<file path="src/rtl/apb_arb_master.sv">
// apb_arb_master: two-requester round-robin APB master, one transfer in flight.
// Build option: define APB_TIMEOUT_EN to abort ACCESS after TIMEOUT cycles.
// Ports:
//   pclk, prst        clock, async active-low reset
//   reqN/wrN/addrN/wdataN  command port of requester N (N=0,1)
//   doneN, err        completion pulse per requester, timeout flag with done
//   rdata             data of the last completed read
//   busy              high while a transfer is in SETUP or ACCESS
//   psel/penable/pwrite/paddr/pwdata/prdata/pready  APB master side
module apb_arb_master #(
  parameter int ADDR    = 5,
  parameter int DATA    = 32,
  parameter int TIMEOUT = 16
) (
  input  logic            pclk,
  input  logic            prst,
  input  logic            req0,
  input  logic            wr0,
  input  logic [ADDR-1:0] addr0,
  input  logic [DATA-1:0] wdata0,
  input  logic            req1,
  input  logic            wr1,
  input  logic [ADDR-1:0] addr1,
  input  logic [DATA-1:0] wdata1,
  output logic            done0,
  output logic            done1,
  output logic [DATA-1:0] rdata,
  output logic            err,
  output logic            busy,
  output logic            psel,
  output logic            penable,
  output logic            pwrite,
  output logic [ADDR-1:0] paddr,
  output logic [DATA-1:0] pwdata,
  input  logic [DATA-1:0] prdata,
  input  logic            pready
);

  typedef enum logic [1:0] {
    IDLE   = 2'd0,
    SETUP  = 2'd1,
    ACCESS = 2'd2
  } state_e;

  state_e          state_q, state_d;
  logic            psel_q, psel_d;
  logic            penable_q, penable_d;
  logic            pwrite_q, pwrite_d;
  logic [ADDR-1:0] paddr_q, paddr_d;
  logic [DATA-1:0] pwdata_q, pwdata_d;
  logic [DATA-1:0] rdata_q, rdata_d;
  logic            done0_q, done0_d;
  logic            done1_q, done1_d;
  logic            busy_q, busy_d;
  // last granted requester; also identifies the owner of the
  // transfer in flight, since it updates at grant
  logic            last_q, last_d;
  logic            gnt1;
  logic            expire;

`ifdef APB_TIMEOUT_EN
  localparam int            CW   = $clog2(TIMEOUT) + 1;
  localparam logic [CW-1:0] CMAX = CW'(TIMEOUT - 1);

  logic [CW-1:0] cnt_q, cnt_d;
  logic          err_q, err_d;

  assign expire = (cnt_q == CMAX);
  assign err    = err_q;
`else
  assign expire = 1'b0;
  assign err    = 1'b0;
`endif

  // requester 1 wins if alone, or if both ask and 0 went last
  assign gnt1 = req1 & (~req0 | ~last_q);

  always_comb begin
    state_d   = state_q;
    psel_d    = psel_q;
    penable_d = penable_q;
    pwrite_d  = pwrite_q;
    paddr_d   = paddr_q;
    pwdata_d  = pwdata_q;
    rdata_d   = rdata_q;
    last_d    = last_q;
    done0_d   = 1'b0;
    done1_d   = 1'b0;
`ifdef APB_TIMEOUT_EN
    cnt_d     = cnt_q;
    err_d     = 1'b0;
`endif
    unique case (state_q)
      IDLE: begin
        if (req0 | req1) begin
          state_d   = SETUP;
          psel_d    = 1'b1;
          penable_d = 1'b0;
          last_d    = gnt1;
          pwrite_d  = gnt1 ? wr1 : wr0;
          paddr_d   = gnt1 ? addr1 : addr0;
          pwdata_d  = gnt1 ? wdata1 : wdata0;
        end
      end
      SETUP: begin
        state_d   = ACCESS;
        penable_d = 1'b1;
`ifdef APB_TIMEOUT_EN
        cnt_d     = '0;
`endif
      end
      ACCESS: begin
        // pready on the expiry cycle counts as a normal completion
        if (pready || expire) begin
          state_d   = IDLE;
          psel_d    = 1'b0;
          penable_d = 1'b0;
          done0_d   = ~last_q;
          done1_d   = last_q;
          if (pready && !pwrite_q) begin
            rdata_d = prdata;
          end
`ifdef APB_TIMEOUT_EN
          err_d     = ~pready;
`endif
        end
`ifdef APB_TIMEOUT_EN
        else begin
          cnt_d = cnt_q + 1'b1;
        end
`endif
      end
      default: begin
        state_d = IDLE;
      end
    endcase
    busy_d = (state_d != IDLE);
  end

  always_ff @(posedge pclk or negedge prst) begin
    if (!prst) begin
      state_q   <= IDLE;
      psel_q    <= 1'b0;
      penable_q <= 1'b0;
      pwrite_q  <= 1'b0;
      paddr_q   <= '0;
      pwdata_q  <= '0;
      rdata_q   <= '0;
      done0_q   <= 1'b0;
      done1_q   <= 1'b0;
      busy_q    <= 1'b0;
      last_q    <= 1'b1;
`ifdef APB_TIMEOUT_EN
      cnt_q     <= '0;
      err_q     <= 1'b0;
`endif
    end else begin
      state_q   <= state_d;
      psel_q    <= psel_d;
      penable_q <= penable_d;
      pwrite_q  <= pwrite_d;
      paddr_q   <= paddr_d;
      pwdata_q  <= pwdata_d;
      rdata_q   <= rdata_d;
      done0_q   <= done0_d;
      done1_q   <= done1_d;
      busy_q    <= busy_d;
      last_q    <= last_d;
`ifdef APB_TIMEOUT_EN
      cnt_q     <= cnt_d;
      err_q     <= err_d;
`endif
    end
  end

  assign psel    = psel_q;
  assign penable = penable_q;
  assign pwrite  = pwrite_q;
  assign paddr   = paddr_q;
  assign pwdata  = pwdata_q;
  assign rdata   = rdata_q;
  assign done0   = done0_q;
  assign done1   = done1_q;
  assign busy    = busy_q;

endmodule

</file>
<file path="config.mk">
export PLATFORM = asap7
export DESIGN_NAME = apb_arb_master
export DESIGN_NICKNAME = d
export VERILOG_FILES = /design/src/rtl/apb_arb_master.sv
export SDC_FILE = /design/constraint.sdc
export NUM_CORES = 1
export LEC_CHECK = 0
export ABC_AREA = 1
export BUFFER_PORTS_ARGS = -buffer_cell BUFx2_ASAP7_75t_R
export CAP_MARGIN = 20
export CORE_MARGIN = 2
export CORE_UTILIZATION = 25
export CORNER = BC
export DETAILED_ROUTE_END_ITERATION = 8
export MAX_ROUTING_LAYER = M5
export PLACE_DENSITY = 0.48
export SKIP_CTS_REPAIR_TIMING = 1
export SYNTH_ARGS = -nofsm -noshare
export SYNTH_HDL_FRONTEND = slang
export SYNTH_SLANG_ARGS = --single-unit
</file>
<file path="constraint.sdc">
# times in ps, capacitances in fF
create_clock -name pclk -period 280 [get_ports pclk]
set_input_delay 28 -clock pclk [delete_from_list [all_inputs] [get_ports pclk]]
set_output_delay 28 -clock pclk [all_outputs]
set_load 0.5 [all_outputs]
</file>
### Yosys cells after proc, flatten, opt, wreduce, memory -nomap -nowiden

Cells that the tools add are included.

| operators by class | value |
|---|---|
| reductions and logical operators | 10 |
| equality and inequality tests | 4 |
| bitwise operators | 5 |
| mux-type cells | 15 |

Operators by type and width:

| operator | count |
|---|---|
| two-way mux 32 bit | 1 |
| AND reduction 3 bit | 3 |
| two-way mux 1 bit | 8 |
| case mux 2 bit (3 select lines) | 1 |
| two-way mux 5 bit | 1 |
| two-way mux 2 bit | 2 |
| inequality test 2 bit (second input constant) | 2 |
| nonzero test 2 bit | 2 |
| case mux 1 bit (3 select lines) | 1 |
| nonzero test 3 bit | 1 |
| == test 2 x 1 -> 1 bit (second input constant) | 1 |
| == test 2 bit (second input constant) | 1 |
| logical NOT 2 bit | 1 |
| NOT 1 bit | 2 |
| bitwise OR 1 bit | 2 |
| case mux 1 bit (2 select lines) | 1 |
| AND reduction 2 bit | 1 |
| bitwise AND 1 bit | 1 |
| logical AND 1 bit | 1 |
| logical NOT 1 bit | 1 |

| word-level totals | value |
|---|---|
| register bits after elaboration | 78 |
| input port bits | 113 |

### Logic depth before layout (Yosys ltp)

Gate-level depths: netlist of run 1.

| logic depth | value |
|---|---|
| depth in word-level cells | 4 |
| gate-level depth with buffers | 7 |
| mapped depth without buffers | 5 |

### Worst setup path before layout of run 1

No wires, ideal clock.

| timing path | value |
|---|---|
| kind | register to register |
| from | reg last_q |
| to | reg paddr_q[0], in the netlist paddr[0] |
| data required time | 265.0 ps |
| cell stages (with the launch flop) | 7 |
| setup slack | 125.0 ps |
| arrival time | 140.0 ps |
| cell sequence | DFFASRHQNx1 -> INVx2 -> AOI21x1 -> BUFx3 -> BUFx4f -> OAI21x1 -> OAI21x1 |

| between the ends | value |
|---|---|
| cells in the longest elaborated chain, start to end | 4 |

Ends and longest elaborated chain:

| element | RTL line | text |
|---|---|---|
| start, declared | 57 | `logic last_q, last_d;` |
| start signal, assigned | 168 | `last_q <= last_d;` |
| NOT 1 bit | 76 | `assign gnt1 = req1 & (~req0 \| ~last_q);` |
| bitwise OR 1 bit | 76 |  |
| bitwise AND 1 bit | 76 |  |
| two-way mux 5 bit | 101 | `paddr_d = gnt1 ? addr1 : addr0;` |
| end signal, assigned | 162 | `paddr_q <= paddr_d;` |
| end, declared | 49 | `logic [ADDR-1:0] paddr_q, paddr_d;` |

No other way between the ends.
A chain may end at the register's enable or synchronous reset.

### Worst setup path in the final report of run 1

| timing path | value |
|---|---|
| from | reg state_q[0] |
| to | reg pwdata_q[11], in the netlist pwdata[11] |

| between the ends | value |
|---|---|
| cells in the longest elaborated chain, start to end | 2 |

Ends and longest elaborated chain:

| element | RTL line | text |
|---|---|---|
| start, declared | 45 | `state_e state_q, state_d;` |
| start signal, assigned | 158 | `state_q <= state_d;` |
| logical NOT 2 bit | 93 | `unique case (state_q)` |
| AND reduction 2 bit (no source line) | - |  |
| end signal, assigned | 163 | `pwdata_q <= pwdata_d;` |
| end, declared | 50 | `logic [DATA-1:0] pwdata_q, pwdata_d;` |

No other way between the ends.

==> results.md, run 1 <==
- Max cap viols: 0
- Worst Tran Pin Value: 164.7 ps
- Post-DR vias/cell: 5.800
- Slew headroom: 48.52%
- Port bufs: 187
- Antenna Nets Post-Route: 0
- Ys Warns: 1
- HP Class: input pin to async pin
- RePlAce Congestion: 0.5756
- Ant diodes: 0
- Routing usage on M4: 4.207%
- Hold WS: 1.122 ps
- Final #Nets: 940
- H-tree depth: 3
- Floorplan row count: 60
- M3 GRT Util: 9.562%
- Total gr overflow: 0
- Fin Setup TNS: 0 ps
- Worst setup margin: 60.87 ps
- Area growth syn-to-layout: 42.37%
- CP most frequent cell: OAI21x1
- TritonRoute pass-1 iters: 2
- Max Slew Vio Count: 0
- Cell area power density: 27420 mW/mm²
- Detailed Route WL: 1.974 mm
- R2R setup slack: 61 ps
- Top fanout value on the critical path: 17
- First-pass GRT wire length: 2.904 mm
- Pre-CTS setup slack: 76.68 ps
- Die X: 20.38 µm
- CTS Buf Count: 9
- Worst VDD drop: 7.754 mV
- Final min period: 219.1 ps
- CP Cell Sequence: NAND2x2, NOR2x2, BUFx3, OAI21x1, OAI21x1, BUFx2
- Syn_area_per_cell: 0.1457 µm²
- Mapped Cells: 460
- Final Hold Viols: 0
- # fillers: 1335
- Synthesized cell area: 67.04 µm²
- Critical-path top delay cell: DFFASRHQNx1
- Final setup violation count: 0
- CP Launch Type: flop
- Starting Density: 25.38%
- Clk sinks: 78
- DR iter-0 viols: 50
- Fin crit share: 78.26%
- Final core utilization: 36.13%
- Top post-synthesis cells by area: DFFASRHQNx1 (44%), OAI21x1 (21%), NOR2x1 (9.4%)
- Unrepaired setup endpoints after global routing: no
- Clock Tree Buf Depth: 2
- GRT M2 Usage: 12.37%
- CTS tree: done
- Required @ worst endpoint: 316 ps
- Reg-to-Reg End: pwdata[11]
- Die area: 415.1 µm²
- GRT Util Overall: 7.334%
- GRT busiest layer: M2
- Layout Skew: 3.021 ps
- Avg WL per Cell: 2.074 µm
- Worst setup path class: flop to flop
- Clock-pin slew on the worst setup and hold paths: 20 ps
- Routed via count: 5522
- Dpl hpwl: 1.482 mm
- Die Ht: 20.38 µm
- Peak Freq: 4563 MHz
- Critical Path Max Stage Delay: 66 ps
- CTS Root Cell: BUFx4
- Share of cells above drive strength 1: 41.11%
- Post-synthesis cell type count: 19
- #FFs+latches synth: 78
- # IOs: 189
- Arr. time, crit path: 255 ps
- Worst Setup End Kind: flop
- Largest net degree at the start of global routing: 40
- Largest area contributor in the synthesized netlist: DFFASRHQNx1
- Reg-to-reg startpoint: state_q[0]
- Core area: 264.2 µm²
- Pleak: 40.26 nW
- Status: complete, no violations
- Path depth of the worst reg2reg path: 6
- Vias in the first global route: 4802
- Register area share after synthesis: 44.11%
- Clock Latency Late Sink: 48 ps
- DRC: 0
- Top cell type's share of synthesized area: 44.11%
per-layer routing:
layer | up-vias | wire length (µm)
M3 | 325 | 830
M7 | - | 0
M4 | 88 | 263
M5 | 0 | 99
M1 | 2105 | -
M2 | 3004 | 781
M6 | 0 | 0
critical path, delay by kind of cell (launching register included):
kind | cells | cell delay (ps)
AO/OA/AOI/OAI | 2 | 27
AND/OR/NAND/NOR | 2 | 52
buffers and inverters | 2 | 52
flip-flops | 1 | 66
cells by family after synthesis:
group,Yosys count,share of synthesized area (%)
simple gates,113,18.96
compound gates,152,26.40
other cells,2,0.1305
flops,78,44.11
buf+inv,115,10.40
cells in the final DEF (no fill, tap or decap):
cell,instances
OAI21x1,118
BUFx3,7
BUFx12,1
TIEHIx1,78
NOR2x2,3
TIELOx1,1
NAND2x1,1
BUFx4,9
INVx1,76
NOR2x1,72
INVx3,3
OR2x2,2
AOI21x1,33
NOR3x1,32
BUFx6f,5
INVx2,4
DFFASRHQNx1,78
NAND3x2,1
AO21x1,1
NAND2x2,2
BUFx2,305
per-stage QoR:
step	power, mW	instances	instance area [µm²]
after floorplan	1.848	537	70.41
after global placement	2.197	821	85.47
after detailed placement	2.213	821	85.47
after CTS	2.486	837	87.06
after global routing	2.749	952	95.44
final	2.617	952	95.44
report_power, final:
group / total (mW) / internal [mW] / switching, mW / leakage, nW
Clock: 0.273 / 0.120 / 0.154 / 1.19
Combinational: 1.53 / 0.640 / 0.892 / 29.8
Sequential: 0.811 / 0.737 / 0.0734 / 9.23
Total: 2.62 / 1.50 / 1.12 / 40.3
state kept, by name, summed over array words and instances (netlist names):
signal,flops
done1,1
paddr,5
psel,1
pwdata,32
state_q,2
pwrite,1
penable,1
last_q,1
done0,1
busy,1
rdata,32
cell usage after synthesis (all sizes together):
cell,count
NOR3,32
BUF,35
AO21,1
NAND2,3
NOR2,75
OAI21,118
DFFASRHQN,78
TIEHI,1
TIELO,1
INV,80
NAND3,1
AOI21,33
OR2,2
final cells by class:
type	instances	area (µm²)	share of cell area, %
Tap cell	120	3.499	3.666
Timing Repair Buffer	314	23.36	24.47
Tie cell	79	3.455	3.621
Clock inverter	3	0.2187	0.2291
Sequential cell	78	29.57	30.98
Inverter	80	3.558	3.727
Multi-Input combinational cell	265	30.41	31.87
Clock buffer	13	1.371	1.436
worst max-delay path by stage:
stage                from  slack (ps)  cells after the start    endpoint
6_report       state_q[0]          61                      6  pwdata[11]
5_1_grt        state_q[0]          53                      6  pwdata[16]
4_1_cts        state_q[0]          74                      5  pwdata[15]
3_5_place_dp   state_q[0]          77                      5  pwdata[15]
3_3_place_gp   state_q[0]          81                      5  pwdata[15]
2_1_floorplan      last_q         125                      6    paddr[0]
No activity file was read; power rests on OpenSTA's default activity.
==> run 2, diff against run 1 <==
--- a/config.mk
+++ b/config.mk
@@ -13,7 +13,7 @@
 export CORNER = BC
 export DETAILED_ROUTE_END_ITERATION = 8
 export MAX_ROUTING_LAYER = M5
-export PLACE_DENSITY = 0.48
+export PLACE_DENSITY = 0.5
 export SKIP_CTS_REPAIR_TIMING = 1
 export SYNTH_ARGS = -nofsm -noshare
 export SYNTH_HDL_FRONTEND = slang
==> constraint.sdc (replaced) <==
# times in ps, capacitances in fF
create_clock -name pclk -period 198 [get_ports pclk]
set_input_delay 19.8 -clock pclk [delete_from_list [all_inputs] [get_ports pclk]]
set_output_delay 19.8 -clock pclk [all_outputs]
set_load 0.5 [all_outputs]
==> run 2 against run 1 <==
Net effect: the run now ends with hold timing unresolved; via count is 2.6% higher; clock skew is 0.59 ps lower; largest cell class unchanged; first-iteration DRC count grew 32%; largest power group unchanged; combinational power grew 45%.
==> results.md, run 2 (synthesized netlist as in run 1, its figures left out) <==
- Antenna Nets Post-Route: 0
- Top fanout value on the critical path: 39
- Unrepaired setup endpoints after global routing: no
- CTS Buf Count: 9
- First-pass GRT wire length: 2.799 mm
- Peak Freq: 5534 MHz
- CTS Root Cell: BUFx4
- Max Slew Vio Count: 0
- CP Cell Sequence: INVx2, AOI21x1, BUFx6f, OAI21x1, OAI21x1, BUFx2
- Worst Setup End Kind: flop
- M4 routed WL: 294 µm
- Vias in the first global route: 4620
- Largest net degree at the start of global routing: 40
- Critical Path Max Stage Delay: 53 ps
- Clk sinks: 78
- Wl on M2: 792 µm
- Failing checks: hold timing
- Die X: 20.38 µm
- Fin crit share: 91.26%
- TritonRoute pass-1 iters: 4
- Total gr overflow: 0
- Placed Cells: 828
- Post-DR vias/cell: 5.586
- Hold Path Sink: rdata[22]
- Required @ worst endpoint: 235 ps
- Reg-to-reg startpoint: last_q
- Max cap viols: 0
- Final setup violation count: 0
- Clock Latency Late Sink: 47 ps
- DRC: 0
- Floorplan row count: 60
- Final Hold Viols: 69
- Max layer used: M5
- # fillers: 1426
- Share of cells above drive strength 1: 45.19%
- Critical-path top delay cell: DFFASRHQNx1
- Clock Tree Buf Depth: 2
- Final min period: 180.7 ps
- Non-Filler Instances: 1014
- Layout Skew: 2.431 ps
- HP Class: input pin to flop
- Worst setup margin: 17.30 ps
- M3 routed WL: 801 µm
- Routed via count: 5664
- # IOs: 189
- Worst Hold Launch: prdata[22]
- Core area: 264.2 µm²
- Pleak: 43.73 nW
- Arr. time, crit path: 218 ps
- Status: complete, but fails checks
- DR iter-0 viols: 66
- CP most frequent cell: OAI21x1
- Fin Setup TNS: 0 ps
- Commonest non-fill, non-tap cell in the layout: BUFx2
- Die Ht: 20.38 µm
- Path depth of the worst reg2reg path: 6
- Die area: 415.1 µm²
- Placed Area: 86.37 µm²
- Final #Nets: 1002
- RePlAce Congestion: 0.5813
- Starting Density: 25.38%
- Detailed Route WL: 1.999 mm
- Total power: 3.789 mW
- Final core utilization: 38.07%
- Worst setup path class: flop to flop
- GRT Util Overall: 7.225%
- Cell area power density: 37670 mW/mm²
- Ant diodes: 0
- Worst VDD drop: 11.41 mV
- Hold WS: -13.22 ps
- Port bufs: 187
- Final instance area: 100.6 µm²
- Worst Tran Pin Value: 127.1 ps
- Avg WL per Cell: 1.971 µm
- R2R setup slack: 17 ps
- Reg-to-Reg End: pwdata[3]
- Slew headroom: 60.28%
- Dpl hpwl: 1.436 mm
- CTS tree: done
- Area growth syn-to-layout: 50.02%
- Clock-pin slew on the worst setup and hold paths: 19 ps
- WHS Path Cells: 3
- H-tree depth: 3
- Pre-CTS setup slack: 36.08 ps
- Commonest cells after routing, fill and taps aside: BUFx2 (359), OAI21x1 (118), DFFASRHQNx1 (78), TIEHIx1 (78), INVx1 (76)
- CP Launch Type: flop
run 2: cell types whose count changed in the layout (fill, tap and decap cells not counted), sizes merged:
cell | previous run | this run
BUF | 327 | 390
INV | 83 | 82
run 2: worst max path at each step:
| stage | startpoint | to | slack [ps] |
|---|---|---|---|
| 2_1_floorplan | last_q | paddr[0] | 43 |
| 3_3_place_gp | state_q[1] | paddr[2] | 36 |
| 5_1_grt | state_q[1] | paddr[1] | 11 |
| 6_report | last_q | pwdata[3] | 17 |
| 4_1_cts | pwrite | pwrite | 21 |
| 3_5_place_dp | state_q[1] | paddr[1] | 36 |
run 2: final cells by class:
| class | count | area (µm²) | area share (%) |
|---|---|---|---|
| multi-input combinational | 265 | 30.41 | 30.24 |
| tap | 120 | 3.499 | 3.479 |
| clock buffer | 14 | 1.648 | 1.638 |
| timing repair buffer | 376 | 28.27 | 28.11 |
| tie | 79 | 3.455 | 3.436 |
| inverter | 80 | 3.558 | 3.537 |
| sequential | 78 | 29.57 | 29.40 |
| clock inverter | 2 | 0.1604 | 0.1595 |
run 2: power by group:
part	switching [mW]	internal, mW	total, mW	leakage (nW)
clock network	0.219	0.206	0.425	1.42
logic	1.28	0.944	2.22	33.1
registers	0.0981	1.04	1.14	9.23
run 2: routing by layer:
metal  vias to the layer above  track usage (%)
M1                        2229                -
M6                           0                -
M7                           -                -
M3                         294            8.603
M5                           0            2.199
M2                        3057            12.50
M4                          84            4.517
run 2: worst max-delay path, delay by kind of cell (launching register included):
family	cells	cell delay, ps
compound gates	3	41
buf+inv	3	54
flops	1	53
==> run 3, diff against run 2 <==
--- a/config.mk
+++ b/config.mk
@@ -9,11 +9,11 @@
 export BUFFER_PORTS_ARGS = -buffer_cell BUFx2_ASAP7_75t_R
 export CAP_MARGIN = 20
 export CORE_MARGIN = 2
-export CORE_UTILIZATION = 25
+export CORE_UTILIZATION = 45
 export CORNER = BC
 export DETAILED_ROUTE_END_ITERATION = 8
 export MAX_ROUTING_LAYER = M5
-export PLACE_DENSITY = 0.5
+export PLACE_DENSITY = 0.77
 export SKIP_CTS_REPAIR_TIMING = 1
 export SYNTH_ARGS = -nofsm -noshare
 export SYNTH_HDL_FRONTEND = slang
==> run 3 against run 2 <==
Net effect: the run still ends with hold timing unresolved; maximum frequency shrank 2.1%; setup slack lost 3.9 ps; non-clock buffer count shrank 8; register-to-register slack lost 4 ps; via count grew 3.5%; wire length shrank 4.6%; global-route usage grew 3.0 points; cell count shrank 3.9%; combinational power is essentially flat; largest power group unchanged.
==> results.md, run 3 (synthesized netlist as in run 1, its figures left out) <==
- Final core utilization: 68.70%
- Vias in the first global route: 4891
- CTS Root Cell: BUFx4
- Clk sinks: 78
- Worst setup path class: flop to primary output
- Commonest cells after routing, fill and taps aside: BUFx2 (353), OAI21x1 (118), DFFASRHQNx1 (78), TIEHIx1 (78), INVx1 (76)
- Share of cells above drive strength 1: 44.70%
- Critical Path Max Stage Delay: 47 ps
- Die Ht: 16.21 µm
- Worst Tran Pin Value: 119.2 ps
- Pre-CTS setup slack: 37.45 ps
- First-pass GRT wire length: 2.613 mm
- Clock-pin slew on the worst setup and hold paths: 17 ps
- H-tree depth: 3
- Non-Filler Instances: 974
- Hold WS: -12.22 ps
- Largest net degree at the start of global routing: 40
- Placed Area: 85.35 µm²
- CTS Buf Count: 9
- Final instance area: 99.16 µm²
- GRT Util Overall: 10.24%
- Routed via count: 5865
- Layout Skew: 2.660 ps
- Floorplan row count: 44
- Placed Cells: 795
- Sw frac: 41.95%
- Total gr overflow: 0
- Die X: 16.21 µm
- Unrepaired setup endpoints after global routing: no
- TritonRoute pass-1 iters: 4
- Max Slew Vio Count: 0
- # IOs: 189
- Arr. time, crit path: 165 ps
- Avg WL per Cell: 1.958 µm
- Clock Latency Late Sink: 47 ps
- Port bufs: 187
- Max cap viols: 0
- Pleak: 43.49 nW
- Detailed Route WL: 1.907 mm
- Int Pwr: 2.197 mW
- Fin Setup TNS: 0 ps
- CP Cell Sequence: INVx2, BUFx12f, BUFx6f
- Top fanout value on the critical path: 33
- Die area: 262.6 µm²
- Starting Density: 46.44%
- Clk network pwr share: 10.5%
- Core area: 144.3 µm²
- RePlAce Congestion: 0.6339
- Critical-path top delay cell: DFFASRHQNx1
- Failing checks: hold timing
- NetSw: 1.588 mW
- Worst VDD drop: 9.456 mV
- Final #Nets: 994
- DR iter-0 viols: 101
- CTS tree: done
- Final Hold Viols: 42
- Commonest non-fill, non-tap cell in the layout: BUFx2
- Area growth syn-to-layout: 47.91%
- Peak Freq: 5416 MHz
- Fin crit share: 93.25%
- Cell area power density: 38160 mW/mm²
- Final setup violation count: 0
- Comb power frac: 59.3%
- Status: complete, but fails checks
- HP Class: input pin to flop
- DRC: 0
- Dpl hpwl: 1.357 mm
- Ant diodes: 0
- Required @ worst endpoint: 178 ps
- Final min period: 184.6 ps
- Slew headroom: 62.76%
- CP Launch Type: flop
- Worst setup margin: 13.37 ps
- Worst Setup End Kind: primary output
- Antenna Nets Post-Route: 0
- Post-DR vias/cell: 6.022
- Clock Tree Buf Depth: 2
- Reg power frac: 30.2%
- Total power: 3.784 mW
[run 3: changes by cell type in the layout (fill, tap and decap cells not counted), sizes merged]
cell	delta
INV	-2
BUF	-6
[run 3: per-layer routing]
layer	track usage (%)	up-vias	routed length, µm
M6	-	0	0
M1	-	2213	-
M7	-	-	0
M5	3.907	0	125
M2	15.99	3092	626
M4	6.171	93	316
M3	13.21	467	839
[run 3: final cells by class]
class | instances | area (µm²)
tie | 79 | 3.455
timing repair buffer | 368 | 27.86
sequential | 78 | 29.57
inverter | 80 | 3.558
multi-input combinational | 265 | 30.41
fill | 732 | 45.18
clock buffer | 16 | 1.735
tap | 88 | 2.566
[run 3: worst paths after layout]
| check | start | to | slack (ps) | cells after the start |
|---|---|---|---|---|
| setup / recovery | pwrite | pwrite | 13 | 3 |
| hold / removal | prdata[19] | rdata[19] | -12 | 3 |
| setup reg to reg | last_q | pwdata[0] | 14 | 6 |
| hold reg to reg | last_q | last_q | 45 | 1 |
| max in group asynchronous | prst | pwdata[17] | 133 | 4 |
| min in group asynchronous | prst | pwdata[23] | 8 | 3 |
[run 3: power groups by stage]
| stage | Sequential (mW) | Clock [mW] | Combinational, mW |
|---|---|---|---|
| global placement | 1.16 | 0 | 1.94 |
| floorplan | 1.15 | 0 | 1.47 |
| finish | 1.14 | 0.398 | 2.24 |
| CTS | 1.14 | 0.403 | 1.97 |
| global route | 1.15 | 0.419 | 2.36 |
| detailed placement | 1.16 | 0 | 1.97 |
[run 3: worst max-delay path: cells and delay by family, from the launching register on]
family   cells  cell delay [ps]
buf+inv      3               55
flops        1               47
